===== src/rtl/instr_sequencer.sv =====
// Instruction sequencer: fetches, decodes and issues instructions to a datapath controller.
// Optional retired-instruction counter enabled by defining INSTR_SEQUENCER_PERF_CNT_EN.
module instr_sequencer #(
  parameter int PC_W    = 8,
  parameter int INSTR_W = 16
) (
  input  logic               clk,
  input  logic               rst_n,
  input  logic               run,
  output logic [PC_W-1:0]    mem_addr,
  output logic               mem_rd,
  input  logic [INSTR_W-1:0] mem_rdata,
  input  logic               mem_valid,
  output logic [INSTR_W-1:0] instr,
  output logic               start,
  input  logic               waiting,
  output logic [PC_W-1:0]    pc,
  output logic               busy,
  output logic               halted,
  output logic [15:0]        instr_count
);

  typedef enum logic [2:0] {
    S_IDLE      = 3'd0,
    S_FETCH     = 3'd1,
    S_DECODE    = 3'd2,
    S_ISSUE     = 3'd3,
    S_WAIT_DONE = 3'd4,
    S_HALT      = 3'd5
  } state_t;

  localparam logic [PC_W-1:0] PC_ONE = {{(PC_W-1){1'b0}}, 1'b1};

  state_t             state_r, state_s;
  logic [PC_W-1:0]    pc_r;
  logic [INSTR_W-1:0] instr_r;
  logic               mem_rd_r, start_r, busy_r, halted_r;
  logic               capture_s, retire_s;

  // Next-state decode; capture and retire strobes mark the two data-update edges.
  always_comb begin
    state_s   = state_r;
    capture_s = 1'b0;
    retire_s  = 1'b0;
    case (state_r)
      S_IDLE: begin
        if (run && waiting) state_s = S_FETCH;
        else                state_s = S_IDLE;
      end
      S_FETCH: begin
        if (mem_valid) begin
          capture_s = 1'b1;
          state_s   = S_DECODE;
        end else begin
          state_s   = S_FETCH;
        end
      end
      S_DECODE: begin
        if (instr_r[INSTR_W-1 -: 3] == 3'b111) state_s = S_HALT;
        else                                   state_s = S_ISSUE;
      end
      S_ISSUE: begin
        if (!waiting) state_s = S_WAIT_DONE;
        else          state_s = S_ISSUE;
      end
      S_WAIT_DONE: begin
        if (waiting) begin
          retire_s = 1'b1;
          state_s  = run ? S_FETCH : S_IDLE;
        end else begin
          state_s  = S_WAIT_DONE;
        end
      end
      S_HALT:  state_s = S_HALT;
      default: state_s = S_IDLE;
    endcase
  end

  // State, datapath registers and Moore outputs registered from the next state.
  always_ff @(posedge clk or negedge rst_n) begin
    if (!rst_n) begin
      state_r  <= S_IDLE;
      pc_r     <= {PC_W{1'b0}};
      instr_r  <= {INSTR_W{1'b0}};
      mem_rd_r <= 1'b0;
      start_r  <= 1'b0;
      busy_r   <= 1'b0;
      halted_r <= 1'b0;
    end else begin
      state_r  <= state_s;
      mem_rd_r <= (state_s == S_FETCH);
      start_r  <= (state_s == S_ISSUE);
      busy_r   <= (state_s != S_IDLE) && (state_s != S_HALT);
      halted_r <= (state_s == S_HALT);
      if (capture_s) instr_r <= mem_rdata;
      if (retire_s)  pc_r    <= pc_r + PC_ONE;
    end
  end

`ifdef INSTR_SEQUENCER_PERF_CNT_EN
  logic [15:0] instr_count_r;

  // Saturating count of retired instructions.
  always_ff @(posedge clk or negedge rst_n) begin
    if (!rst_n) begin
      instr_count_r <= 16'h0000;
    end else if (retire_s && (instr_count_r != 16'hFFFF)) begin
      instr_count_r <= instr_count_r + 16'h0001;
    end
  end

  assign instr_count = instr_count_r;
`else
  assign instr_count = 16'h0000;
`endif

  assign mem_addr = pc_r;
  assign pc       = pc_r;
  assign instr    = instr_r;
  assign mem_rd   = mem_rd_r;
  assign start    = start_r;
  assign busy     = busy_r;
  assign halted   = halted_r;

endmodule

===== config.mk =====
export PLATFORM = ihp-sg13g2
export DESIGN_NAME = instr_sequencer
export DESIGN_NICKNAME = d
export VERILOG_FILES = /design/src/rtl/instr_sequencer.sv
export SDC_FILE = /design/constraint.sdc
export NUM_CORES = 1
export LEC_CHECK = 0
export BUFFER_PORTS_ARGS = -buffer_cell sg13g2_buf_2
export CORE_MARGIN = 20
export CORE_UTILIZATION = 30
export CTS_CLUSTER_SIZE = 7
export DETAILED_ROUTE_END_ITERATION = 6
export PLACE_DENSITY = 0.55
export SLEW_MARGIN = 20
export SYNTH_ARGS = -nofsm -noshare
export SYNTH_HDL_FRONTEND = slang
export SYNTH_SLANG_ARGS = --single-unit

===== constraint.sdc =====
create_clock -name clk -period 1.1 [get_ports clk]
set_clock_uncertainty 0.15 [all_clocks]
set_input_delay 0.055 -clock clk [delete_from_list [all_inputs] [get_ports clk]]
set_output_delay 0.055 -clock clk [all_outputs]
set_load 0.01 [all_outputs]

---- Word level (Yosys, flattened, before mapping) ----
Index checks and enable logic that the tools add are counted.
operators by class
  add/sub/neg operators ................... 1
  $mul .................................... 0
  div/mod/pow operators ................... 0
  $lt $le $gt $ge ......................... 0
  equality and inequality tests ........... 10
  shift operators ......................... 0
  mux-type cells .......................... 11
  bitwise logic cells ..................... 0
  reductions and logical operators ........ 4
operator list
  kind                                                 count
  case mux 3 bit (6 select lines)                      1
  equality test 3 bit, second input constant           4
  equality test 3 x 2 -> 1 bit, second input constant  3
  2-to-1 mux 3 bit                                     3
  adder 8 x 1 -> 8 bit, second input constant          1
  equality test 3 x 1 -> 1 bit, second input constant  2
  2-to-1 mux 1 bit                                     6
  logical NOT 3 bit                                    1
  inequality test 3 bit, second input constant         1
  nonzero test 3 bit                                   1
  logical AND 1 bit                                    2
  2-to-1 mux 2 bit                                     1
storage, ports and cells
  register bits after elaboration ......... 31
  bits in latches ......................... 0
  RAM bits ................................ 0
  bits in read-only memories .............. 0
  input bits .............................. 21
  output and inout bits ................... 52
  logic and storage cells ................. 33
  memories kept ........................... 0

---- Depth between registers and ports, before layout ----
Gate-level depths: netlist of the first run.
  depth after elaboration ................. 5
  gate-level depth with buffers ........... 5
  depth with buffers taken out ............ 4

---- Worst setup path before layout of the first run ----
OpenSTA, ideal clock, no wires.
  kind .................................... register to register
  start point ............................. register pc_r[1], in the netlist mem_addr[1]
  end point ............................... register pc_r[7], in the netlist mem_addr[7]
  library setup time ...................... 123 ps
  arrival time ............................ 806 ps
  required time ........................... 827 ps
  slack ................................... 20 ps
  cell stages (with the launch flop) ...... 5
  path buffers ............................ 0
  period minus slack after synthesis ...... 1,080 ps
  cells stage by stage .................... dfrbpq_1 nand4_1 nor4_2 nand4_1 xnor2_1
between the ends
  cells in the longest elaborated chain, start to end .. 1
RTL lines
  element                 RTL line  source
  from (decl)             35        logic [PC_W-1:0] pc_r;
  from (signal assigned)  83        pc_r <= {PC_W{1'b0}};
  from (signal assigned)  96        if (retire_s) pc_r <= pc_r + PC_ONE;
  adder 8 x 1 -> 8 bit    96
No other way between the ends.
A chain may end at the register's enable or synchronous reset.

---- Worst setup path after layout of the first run ----
  start point ............................. register state_r[1]
  end point ............................... register pc_r[7], in the netlist mem_addr[7]
between the ends
  cells in the longest elaborated chain, start to end .. 2
RTL lines
  element                 RTL line  source
  from (decl)             34        state_t state_r, state_s;
  from (signal assigned)  90        state_r <= state_s;
  equality test 3 bit     45        case (state_r)
  2-to-1 mux 1 bit        45
No other way between the ends.

==> results.txt, run 1 <==
Via density per instance = 5.01
Synthesized area = 2550 sq um
Sequential-to-total area share from yosys stat = 0.596
Routed length per placed instance = 26.9 um
Final Setup Violations = 0
Boundary Pins = 73
LEAKAGE = 301 nW
Internal = 0.00321 W
Fraction of layout cells with a size suffix above 1 = 0.361
Startpoint types = register
RSZ-0062 raised after global routing = true
Seq cells post-synth = 31
Cell taking the most area after synthesis = dfrbpq_1
Sw frac = 0.236
Top-count cell post-synth = dfrbpq_1
Die Y = 132 um
Pins Over Slew Limit = 0
Critical Path AT = 1.04 ns
Setup TNS = 0 ns
Slew headroom = 0.909
Tot Pwr = 0.00421 W
Synth Flop Type = dfrbpq_1
Die Wd = 132 um
Final core occ = 0.451
Clk pwr share = 0.133
NumNets Final = 238
Antenna-violating nets left = 0
Final worst-path cycle share = 0.990
GR Util All Layers = 0.0473
Max cap viols = 0
Initial DRC count = 57
Post-synthesis cell count = 120
Port bufs = 56
Drt total wl = 5.82 mm
Initial antenna violation count = 0
Hold Fails Final Rpt = 0
Clock tree buffer depth = 2
Critical path data required time = 1.05 ns
Number of remaining DRC errors = 0
Synth unique cells = 26
Clock sink count = 31
Area growth syn-to-layout = 41.2%
Placed wire-length estimate = 4.47 mm
Die area = 17500 sq um
Slew @ Worst Pin = 0.228 ns
Worst Setup End Kind = register
CTS root buf = buf_4
Fillers = 466
Avg Inst Size Synth = 21.2 sq um
Status = completed
Fmax = 0.918 GHz
Via count = 1082
Yosys warning count = 1
Hold Crit Class = in2reg
Clock Latency Late Sink = 0.22 ns
CTS H-Tree Depth = 3
Sequential cell area = 1520 sq um
Placed Cells = 182
Multi-input gate area = 767 sq um
Reg clk slew, reported paths = 0.04 ns
Combinational power share = 0.316
Seq pwr share = 0.551
Fin cells = 216
# diodes = 0
Wire length of the first global-routing pass = 8.45 mm
GR Overflow Total = 0
Inserted Clock Buffers = 9
Routability cong. = 0.510
Synth top cells by count = dfrbpq_1, buf_1, mux2_1
Initial Utilization = 0.320
Switching Power = 0.000994 W
Largest net degree at the start of global routing = 9
Power per cell area = 1170 nW/um^2
Top-area cell type share of the netlist area = 0.596
Vias in the first global route = 1166
Setup CP Type = reg2reg
Post-layout min period = 1.09 ns
Row cnt = 23
CORE AREA = 7970 sq um
Synth area leaders = dfrbpq_1, mux2_1, buf_1, xnor2_1, buf_8
Crit path max fanout = 4
Detailed Routing Iterations Pass 1 = 4
CTS tree = done
Pins over their fanout limit = 0
Max VDD drop = 5250 uV
Well tap count = 0
-- flip-flops by register name, indices dropped and copies added, names as in the netlist --
name      cells
instr        16
mem_addr      8
state_r       3
busy          1
halted        1
mem_rd        1
start         1
-- area by class of cell --
class / instances / area share
sequential: 31 / 0.424
timing repair buffer: 98 / 0.288
multi-input combinational: 58 / 0.213
clock buffer: 9 / 0.0363
tie: 16 / 0.0323
inverter: 3 / 0.00454
clock inverter: 1 / 0.00151
-- final timing paths --
| kind | slack, ns | end | startpoint | depth (start not counted) |
|---|---|---|---|---|
| max in group asynchronous | 0.21 | mem_addr[7] | rst_n | 3 |
| min in group asynchronous | 0.29 | instr[15] | rst_n | 2 |
| worst min register to register | 0.15 | mem_addr[7] | mem_addr[7] | 1 |
| worst max-delay path | 0.01 | mem_addr[7] | state_r[1] | 4 |
| worst min-delay path | 0.03 | start | waiting | 3 |
| worst max register to register | 0.01 | mem_addr[7] | state_r[1] | 4 |
-- repair_timing --
action | in CTS | in global routing
setup buffers | 0 | 3
gates resized for setup | 2 | 8
hold endpoints to repair | 22 | 0
pin swaps | 1 | 2
hold buffers | 21 | 0
endpoints found under the setup margin | 10 | 23
-- power by group through the flow --
stage	clock, W	sequential [W]	combinational [W]
6_report	0.000558	0.00232	0.00133
5_1_grt	0.000624	0.00235	0.00145
4_1_cts	0.000578	0.00231	0.00129
3_5_place_dp	0	0.00233	0.00123
3_3_place_gp	0	0.00232	0.00121
2_1_floorplan	0	0.00242	0.000631
-- worst max-delay path, stage by stage, from the launching register on --
cell and delay [ns]:
dfrbpq_2 0.19, nand2b_2 0.14, nor4_2 0.18, nand4_1 0.17, xnor2_1 0.13
-- metal layers --
metal,wire [um],global-route usage
Metal2,3450,0.129
Metal3,2290,0.0684
Metal4,76,0
Metal5,0,0
-- cell usage in the layout, fill, tap and decap left out --
master	n
buf_2	58
dfrbpq_1	28
dlygate4sd3_1	21
mux2_1	16
tielo	16
buf_1	16
buf_4	11
xnor2_1	6
nand2_1	4
o21ai_1	4
inv_1	4
and2_1	3
nand4_1	3
dfrbpq_2	3
a221oi_1	2
or2_1	2
nand3b_1	2
xor2_1	2
nand3_1	2
nand2b_1	1
nor2b_2	1
nor2_1	1
a22oi_1	1
nand2_2	1
nor2b_1	1
and3_1	1
nand2b_2	1
a21oi_1	1
nor4_1	1
nor4_2	1
nor3_2	1
buf_8	1
-- through the flow --
step | setup slack [ns] | area (sq um) | hold WS [ns]
after floorplan | 0.0204 | 2660 | 0.00201
after global placement | 0.0305 | 3060 | 0.0948
after detailed placement | -0.0170 | 3060 | 0.0944
after CTS | 0.00146 | 3540 | 0.0199
after global routing | -0.0266 | 3600 | 0.0230
final | 0.0110 | 3600 | 0.0330
-- kinds of logic after synthesis --
| logic type | after synthesis | share of synthesized area |
|---|---|---|
| xor gates and xnor gates | 8 | 0.0456 |
| muxes | 16 | 0.114 |
| AOI/OAI and AO/OA | 8 | 0.0335 |
| buffers and inverters | 30 | 0.103 |
| other | 1 | 0.00285 |
| and+or+nand+nor | 26 | 0.105 |
| DFF | 31 | 0.596 |
No activity file was read; power rests on OpenSTA's default activity.
==> run 2: changes to the inputs <==
PLACE_DENSITY = 0.62   (was 0.55)
==> run 2 against run 1 <==
  * Cell area up 1.7%
  * Sequential share of layout area down 0.69 points
  * Die area unchanged
  * Clock-buffer cell count unchanged
  * Wire length down 3.3%
  * Core utilization up 0.75 points
  * Critical path type unchanged
==> results.txt, run 2 (same netlist as run 1, synthesis figures left out) <==
Status = completed
Placed wire-length estimate = 4.33 mm (-3.0%)
Die Y = 132 um (unchanged)
Critical Path AT = 1.03 ns (about the same)
Initial antenna violation count = 0 (unchanged)
Metal3 usage = 0.0805 (+0.0121)
Detailed Routing Iterations Pass 1 = 4 (unchanged)
Global routing usage on Metal4 = 0 (unchanged)
GR Util All Layers = 0.0461 (-0.00122)
Largest net degree at the start of global routing = 9 (unchanged)
Metal2 Usage GRT = 0.107 (-0.0218)
Via count = 1068 (-1.3%)
Fillers = 471 (+1.1%)
Power per cell area = 1160 nW/um^2 (-0.61%)
Max cap viols = 0 (unchanged)
Post-layout min period = 1.09 ns (-0.000302 ns)
Hold Crit Class = reg2reg
Routed length per placed instance = 25.6 um (-5.0%)
Setup CP Type = reg2reg
Via density per instance = 4.85 (-3.1%)
CTS H-Tree Depth = 3 (unchanged)
Port bufs = 56 (unchanged)
CTS tree = done
CORE AREA = 7970 sq um (unchanged)
Initial Utilization = 0.320 (unchanged)
Tot Pwr = 0.00425 W (+1.0%)
Boundary Pins = 73 (unchanged)
Pins Over Slew Limit = 0 (unchanged)
LEAKAGE = 297 nW (-1.2%)
Clock Latency Late Sink = 0.22 ns (about the same)
Initial DRC count = 74 (+30%)
Slowest CP cell = a221oi_1
Cell Area, Placed = 3130 sq um (+2.4%)
Fraction of layout cells with a size suffix above 1 = 0.400 (+0.0389)
Wire length of the first global-routing pass = 8.47 mm (+0.18%)
Crit path max fanout = 8 (+4)
RSZ-0062 raised after global routing = true
Most frequent cells in the layout = buf_2, dfrbpq_1, dlygate4sd3_1
Commonest non-fill, non-tap cell in the layout = buf_2
Vias in the first global route = 1181 (+1.3%)
CP cell instances = buf_8 -> nor2b_2 -> a221oi_1 -> buf_2 -> a221oi_1 -> a21oi_1
Antenna-violating nets left = 0 (unchanged)
Max VDD drop = 5550 uV (+5.8%)
Well tap count = 0 (unchanged)
Fmax = 0.919 GHz (about the same)
Pins over their fanout limit = 0 (unchanged)
Largest stage delay on the critical path = 0.21 ns (+0.02 ns)
Slew @ Worst Pin = 0.211 ns (-0.0168 ns)
Max reg flops = 16 (unchanged)
Die area = 17500 sq um (unchanged)
NumNets Final = 242 (+1.7%)
Slew headroom = 0.916 (+0.00669)
Fin area = 3660 sq um (+1.7%)
GR Overflow Total = 0 (unchanged)
WHS = 0.147 ns (+0.114 ns)
Most Used Layer, Global Route = Metal2
Die Wd = 132 um (unchanged)
# diodes = 0 (unchanged)
CTS root buf = buf_4
Inserted Clock Buffers = 9 (unchanged)
Drt total wl = 5.63 mm (-3.3%)
Worst Setup End Kind = register
Area growth syn-to-layout = 43.6%
Startpoint types = register
Clock tree buffer depth = 2 (unchanged)
Critical path data required time = 1.04 ns (about the same)
Final worst-path cycle share = 0.990 (about the same)
Final Setup Violations = 0 (unchanged)
Clock sink count = 31 (unchanged)
Row cnt = 23 (unchanged)
Routability cong. = 0.581 (+14%)
Number of remaining DRC errors = 0 (unchanged)
Reg clk slew, reported paths = 0.04 ns (about the same)
Hold Fails Final Rpt = 0 (unchanged)
Cell with the most instances on the worst path = a221oi_1
run 2: cell count changes in the layout (fill, tap and decap cells not counted), moves of 2 or more:
cell,delta
buf_8,+2
nand2_2,+2
buf_4,-2
nand2_1,-2
buf_2,+5
run 2: metal layers:
layer	wire, um	share of wire	up-vias
Metal1	-	-	593
Metal2	2860	0.51	471
Metal3	2760	0.49	4
Metal4	7	0.0012	0
Metal5	0	0	-
run 2: report_power, final:
group	internal (W)	total, W	switching [W]
Clock	0.000301	0.000559	0.000258
Combinational	0.000787	0.00138	0.000590
Sequential	0.00217	0.00232	0.000147
Total	0.00326	0.00425	0.000994
run 2: layout make-up:
type                            instances  area, sq um  area share
Sequential cell                        31         1520       0.417
Timing Repair Buffer                  102         1090       0.297
Multi-Input combinational cell         58          778       0.213
Clock buffer                            9          131      0.0357
Tie cell                               16          116      0.0317
Inverter                                3         18.1     0.00496
Clock inverter                          1         5.44     0.00149
run 2: worst paths after layout:
| path | cells past startpoint | endpoint | slack, ns | start |
|---|---|---|---|---|
| worst max-delay path | 6 | busy | 0.01 | state_r[0] |
| worst min-delay path | 1 | mem_addr[7] | 0.15 | mem_addr[7] |
| worst max register to register | 6 | busy | 0.01 | state_r[0] |
| worst min register to register | 1 | mem_addr[7] | 0.15 | mem_addr[7] |
| max in group asynchronous | 3 | instr[13] | 0.28 | rst_n |
| min in group asynchronous | 2 | instr[2] | 0.29 | rst_n |
run 2: timing repair:
item	in CTS	in global routing
endpoints found under the hold margin	21	0
setup buffers	0	3
endpoints found under the setup margin	7	20
hold buffers	20	0
resized for setup	1	16
pin swaps	0	5
run 2: through the flow:
step / TNS (ns) / instances / util / worst slack, ns
after floorplan: 0 / 135 / - / 0.0204
after global placement: 0 / 187 / 0.392 / 0.0201
after detailed placement: -0.0283 / 187 / 0.392 / -0.00464
after CTS: 0 / 217 / 0.450 / 0.00926
after global routing: -0.116 / 220 / 0.459 / -0.0389
final: 0 / 220 / 0.459 / 0.0113
run 2: critical path, delay by kind of cell, from the launching register on:
kind | cells | cell delay, ns
compound gates | 3 | 0.34
buf+inv | 2 | 0.23
flops | 1 | 0.20
simple gates | 1 | 0.03
==> run 3: changes to the inputs <==
==> constraint.sdc (replaced) <==
create_clock -name clk -period 1 [get_ports clk]
set_clock_uncertainty 0.15 [all_clocks]
set_input_delay 0.15 -clock clk [delete_from_list [all_inputs] [get_ports clk]]
set_output_delay 0.15 -clock clk [all_outputs]
set_load 0.01 [all_outputs]
==> run 3 against run 2 <==
  * The run now ends with setup timing unresolved
  * Sequential cell count did not move
  * Cell area is 3.3% higher
  * Critical path depth unchanged
  * Clock-buffer cell count increased by 6
  * Combinational power grew 20%
  * Sequential share of layout area down 1.1 points
  * Worst setup slack lost 0.059 ns
  * First-iteration DRC count decreased by 53%
  * Final cell count grew 5.9%
  * Clock power rose by 26%
==> results.txt, run 3 (same netlist as run 1, synthesis figures left out) <==
Status = finished, violations left
Failing checks = setup timing
Startpoint types = register
Largest stage delay on the critical path = 0.19 ns (-0.02 ns)
Inserted Clock Buffers = 9 (unchanged)
Max VDD drop = 9240 uV (+67%)
Largest delay share family, worst path = simple AND/OR/NAND/NOR gates
Setup TNS = -0.720 ns (-0.720 ns)
RSZ-0062 raised after global routing = true
Number of remaining DRC errors = 0 (unchanged)
R2R Path Start = state_r[1]
Sw frac = 0.233 (-0.000878)
CTS root buf = buf_4
Most frequent cells in the layout = buf_2, buf_1, dfrbpq_1
Routed length per placed instance = 24.0 um (-6.4%)
Clk pwr share = 0.143 (+0.012)
Port bufs = 56 (unchanged)
Wire length of the first global-routing pass = 8.24 mm (-2.6%)
Clock sink count = 31 (unchanged)
Commonest non-fill, non-tap cell in the layout = buf_2
Via count = 1100 (+3.0%)
Routability cong. = 0.528 (-9.2%)
Worst Setup End Kind = register
Critical Path AT = 0.99 ns (-0.04 ns)
Vias in the first global route = 1202 (+1.8%)
Final worst-path cycle share = 1.05 (+0.0577)
Fmax = 0.955 GHz (+3.9%)
# diodes = 0 (unchanged)
Die Y = 132 um (unchanged)
Pins over their fanout limit = 0 (unchanged)
Worst R2R Path Depth = 6 (unchanged)
Fraction of layout cells with a size suffix above 1 = 0.403 (+0.00343)
Final core occ = 0.474 (+0.0150)
Reg-to-Reg End = mem_addr[2]
Max cap viols = 0 (unchanged)
Pins Over Slew Limit = 0 (unchanged)
Setup CP Type = reg2reg
Largest net degree at the start of global routing = 9 (unchanged)
Hold Crit Class = in2async
Internal = 0.00377 W (+16%)
GR Overflow Total = 0 (unchanged)
Slew headroom = 0.905 (-0.0104)
Slew @ Worst Pin = 0.237 ns (+0.0262 ns)
Worst Setup Slack, final = -0.0474 ns (-0.0587 ns)
Well tap count = 0 (unchanged)
GR Util All Layers = 0.0452 (-0.000928)
Antenna-violating nets left = 0 (unchanged)
Final Setup Violations = 27 (+27)
Clock tree buffer depth = 2 (unchanged)
Max reg flops = 16 (unchanged)
Reg clk slew, reported paths = 0.04 ns (about the same)
Power per cell area = 1300 nW/um^2 (+12%)
Crit path max fanout = 3 (-5)
Row cnt = 23 (unchanged)
Area growth syn-to-layout = 48.3%
Boundary Pins = 73 (unchanged)
CORE AREA = 7970 sq um (unchanged)
Placed Cells = 193 (+3.2%)
Detailed Routing Iterations Pass 1 = 3 (-1)
Critical path data required time = 0.95 ns (-0.09 ns)
Drt total wl = 5.58 mm (-0.85%)
CTS H-Tree Depth = 3 (unchanged)
Initial DRC count = 35 (-53%)
Fin cells = 233 (+5.9%)
Placed wire-length estimate = 4.28 mm (-1.3%)
Reg2reg setup slack = -0.05 ns (-0.06 ns)
Seq pwr share = 0.519 (-0.026)
Die Wd = 132 um (unchanged)
Multi-input gate area = 786 sq um (+0.93%)
Clock Latency Late Sink = 0.22 ns (about the same)
Die area = 17500 sq um (unchanged)
Switching Power = 0.00115 W (+15%)
Post-layout min period = 1.05 ns (-0.0413 ns)
Buf+Inv Stages, Crit Path = 2 (unchanged)
Slowest CP cell = dfrbpq_2
Fillers = 471 (unchanged)
Initial antenna violation count = 0 (unchanged)
Pre-CTS WS = -0.0858 ns (-0.0812 ns)
Via density per instance = 4.72 (-2.8%)
Hold Fails Final Rpt = 0 (unchanged)
LEAKAGE = 289 nW (-2.9%)
CTS tree = done
Initial Utilization = 0.320 (unchanged)
CP cell instances = nand2b_2 -> buf_2 -> nor3_2 -> buf_1 -> nand3_1 -> xnor2_1
Combinational power share = 0.337 (+0.013)
Sequential cell area = 1530 sq um (+0.48%)
NumNets Final = 249 (+2.9%)
[run 3: cell types whose count changed in the layout (fill, tap and decap cells not counted)]
cell,before,now
dfrbpq_2,3,7
nand2_2,3,2
dlygate4sd3_1,20,16
nor4_1,1,0
buf_1,16,30
nor4_2,1,2
inv_2,1,0
nand2_1,2,3
dfrbpq_1,28,24
buf_8,3,6
inv_1,3,4
[run 3: through the flow]
| stage | total power (W) | area [sq um] | hold WS (ns) |
|---|---|---|---|
| after detailed placement | 0.00398 | 3150 | 0.136 |
| after CTS | 0.00487 | 3690 | 0.0183 |
| after global placement | 0.00397 | 3150 | 0.132 |
| final | 0.00492 | 3780 | 0.0203 |
| after floorplan | 0.00337 | 2660 | 0.0970 |
| after global routing | 0.00517 | 3780 | 0.0114 |
[run 3: power by group through the flow]
stage	clock network [W]	registers (W)	logic (W)
5_1_grt	0.000782	0.00260	0.00179
4_1_cts	0.000727	0.00256	0.00158
2_1_floorplan	0	0.00267	0.000695
6_report	0.000705	0.00255	0.00166
3_3_place_gp	0	0.00255	0.00142
3_5_place_dp	0	0.00255	0.00143
[run 3: final cells by class]
type	count	share of cell area
timing repair buffer	109	0.304
clock buffer	15	0.0461
tie	16	0.0307
inverter	3	0.00432
clock inverter	1	0.00144
sequential	31	0.405
multi-input combinational	58	0.208
[run 3: how the worst max path moves through the flow]
stage           startpoint     endpoint  slack [ns]  depth (start not counted)
5_1_grt        mem_addr[3]  mem_addr[7]       -0.12                          4
6_report        state_r[1]  mem_addr[2]       -0.05                          6
4_1_cts        mem_addr[3]  mem_addr[7]       -0.07                          4
2_1_floorplan  mem_addr[0]  mem_addr[7]       -0.07                          4
3_3_place_gp   mem_addr[3]  mem_addr[7]       -0.10                          4
3_5_place_dp   mem_addr[3]  mem_addr[7]       -0.09                          4
[run 3: timing repair]
action / 4_1_cts / 5_1_grt
endpoints found under the hold margin: 16 / 0
hold buffers: 16 / 0
pin swaps: 11 / 4
setup buffers: 2 / 6
endpoints found under the setup margin: 23 / 32
gates resized for setup: 16 / 8
[run 3: worst reg2reg max path, stage delays in order (launching register included)]
cell	delay [ns]
dfrbpq_2	0.19
nand2b_2	0.12
buf_2	0.09
nor3_2	0.10
buf_1	0.10
nand3_1	0.09
xnor2_1	0.10
[run 3: layer usage]
metal	part of all wire	GRT usage	vias to the layer above	wire length (um)
Metal2	0.56	0.114	475	3100
Metal3	0.44	0.0720	4	2470
Metal4	0.0014	0	0	8
Metal5	0	0	-	0
Metal1	-	-	621	-
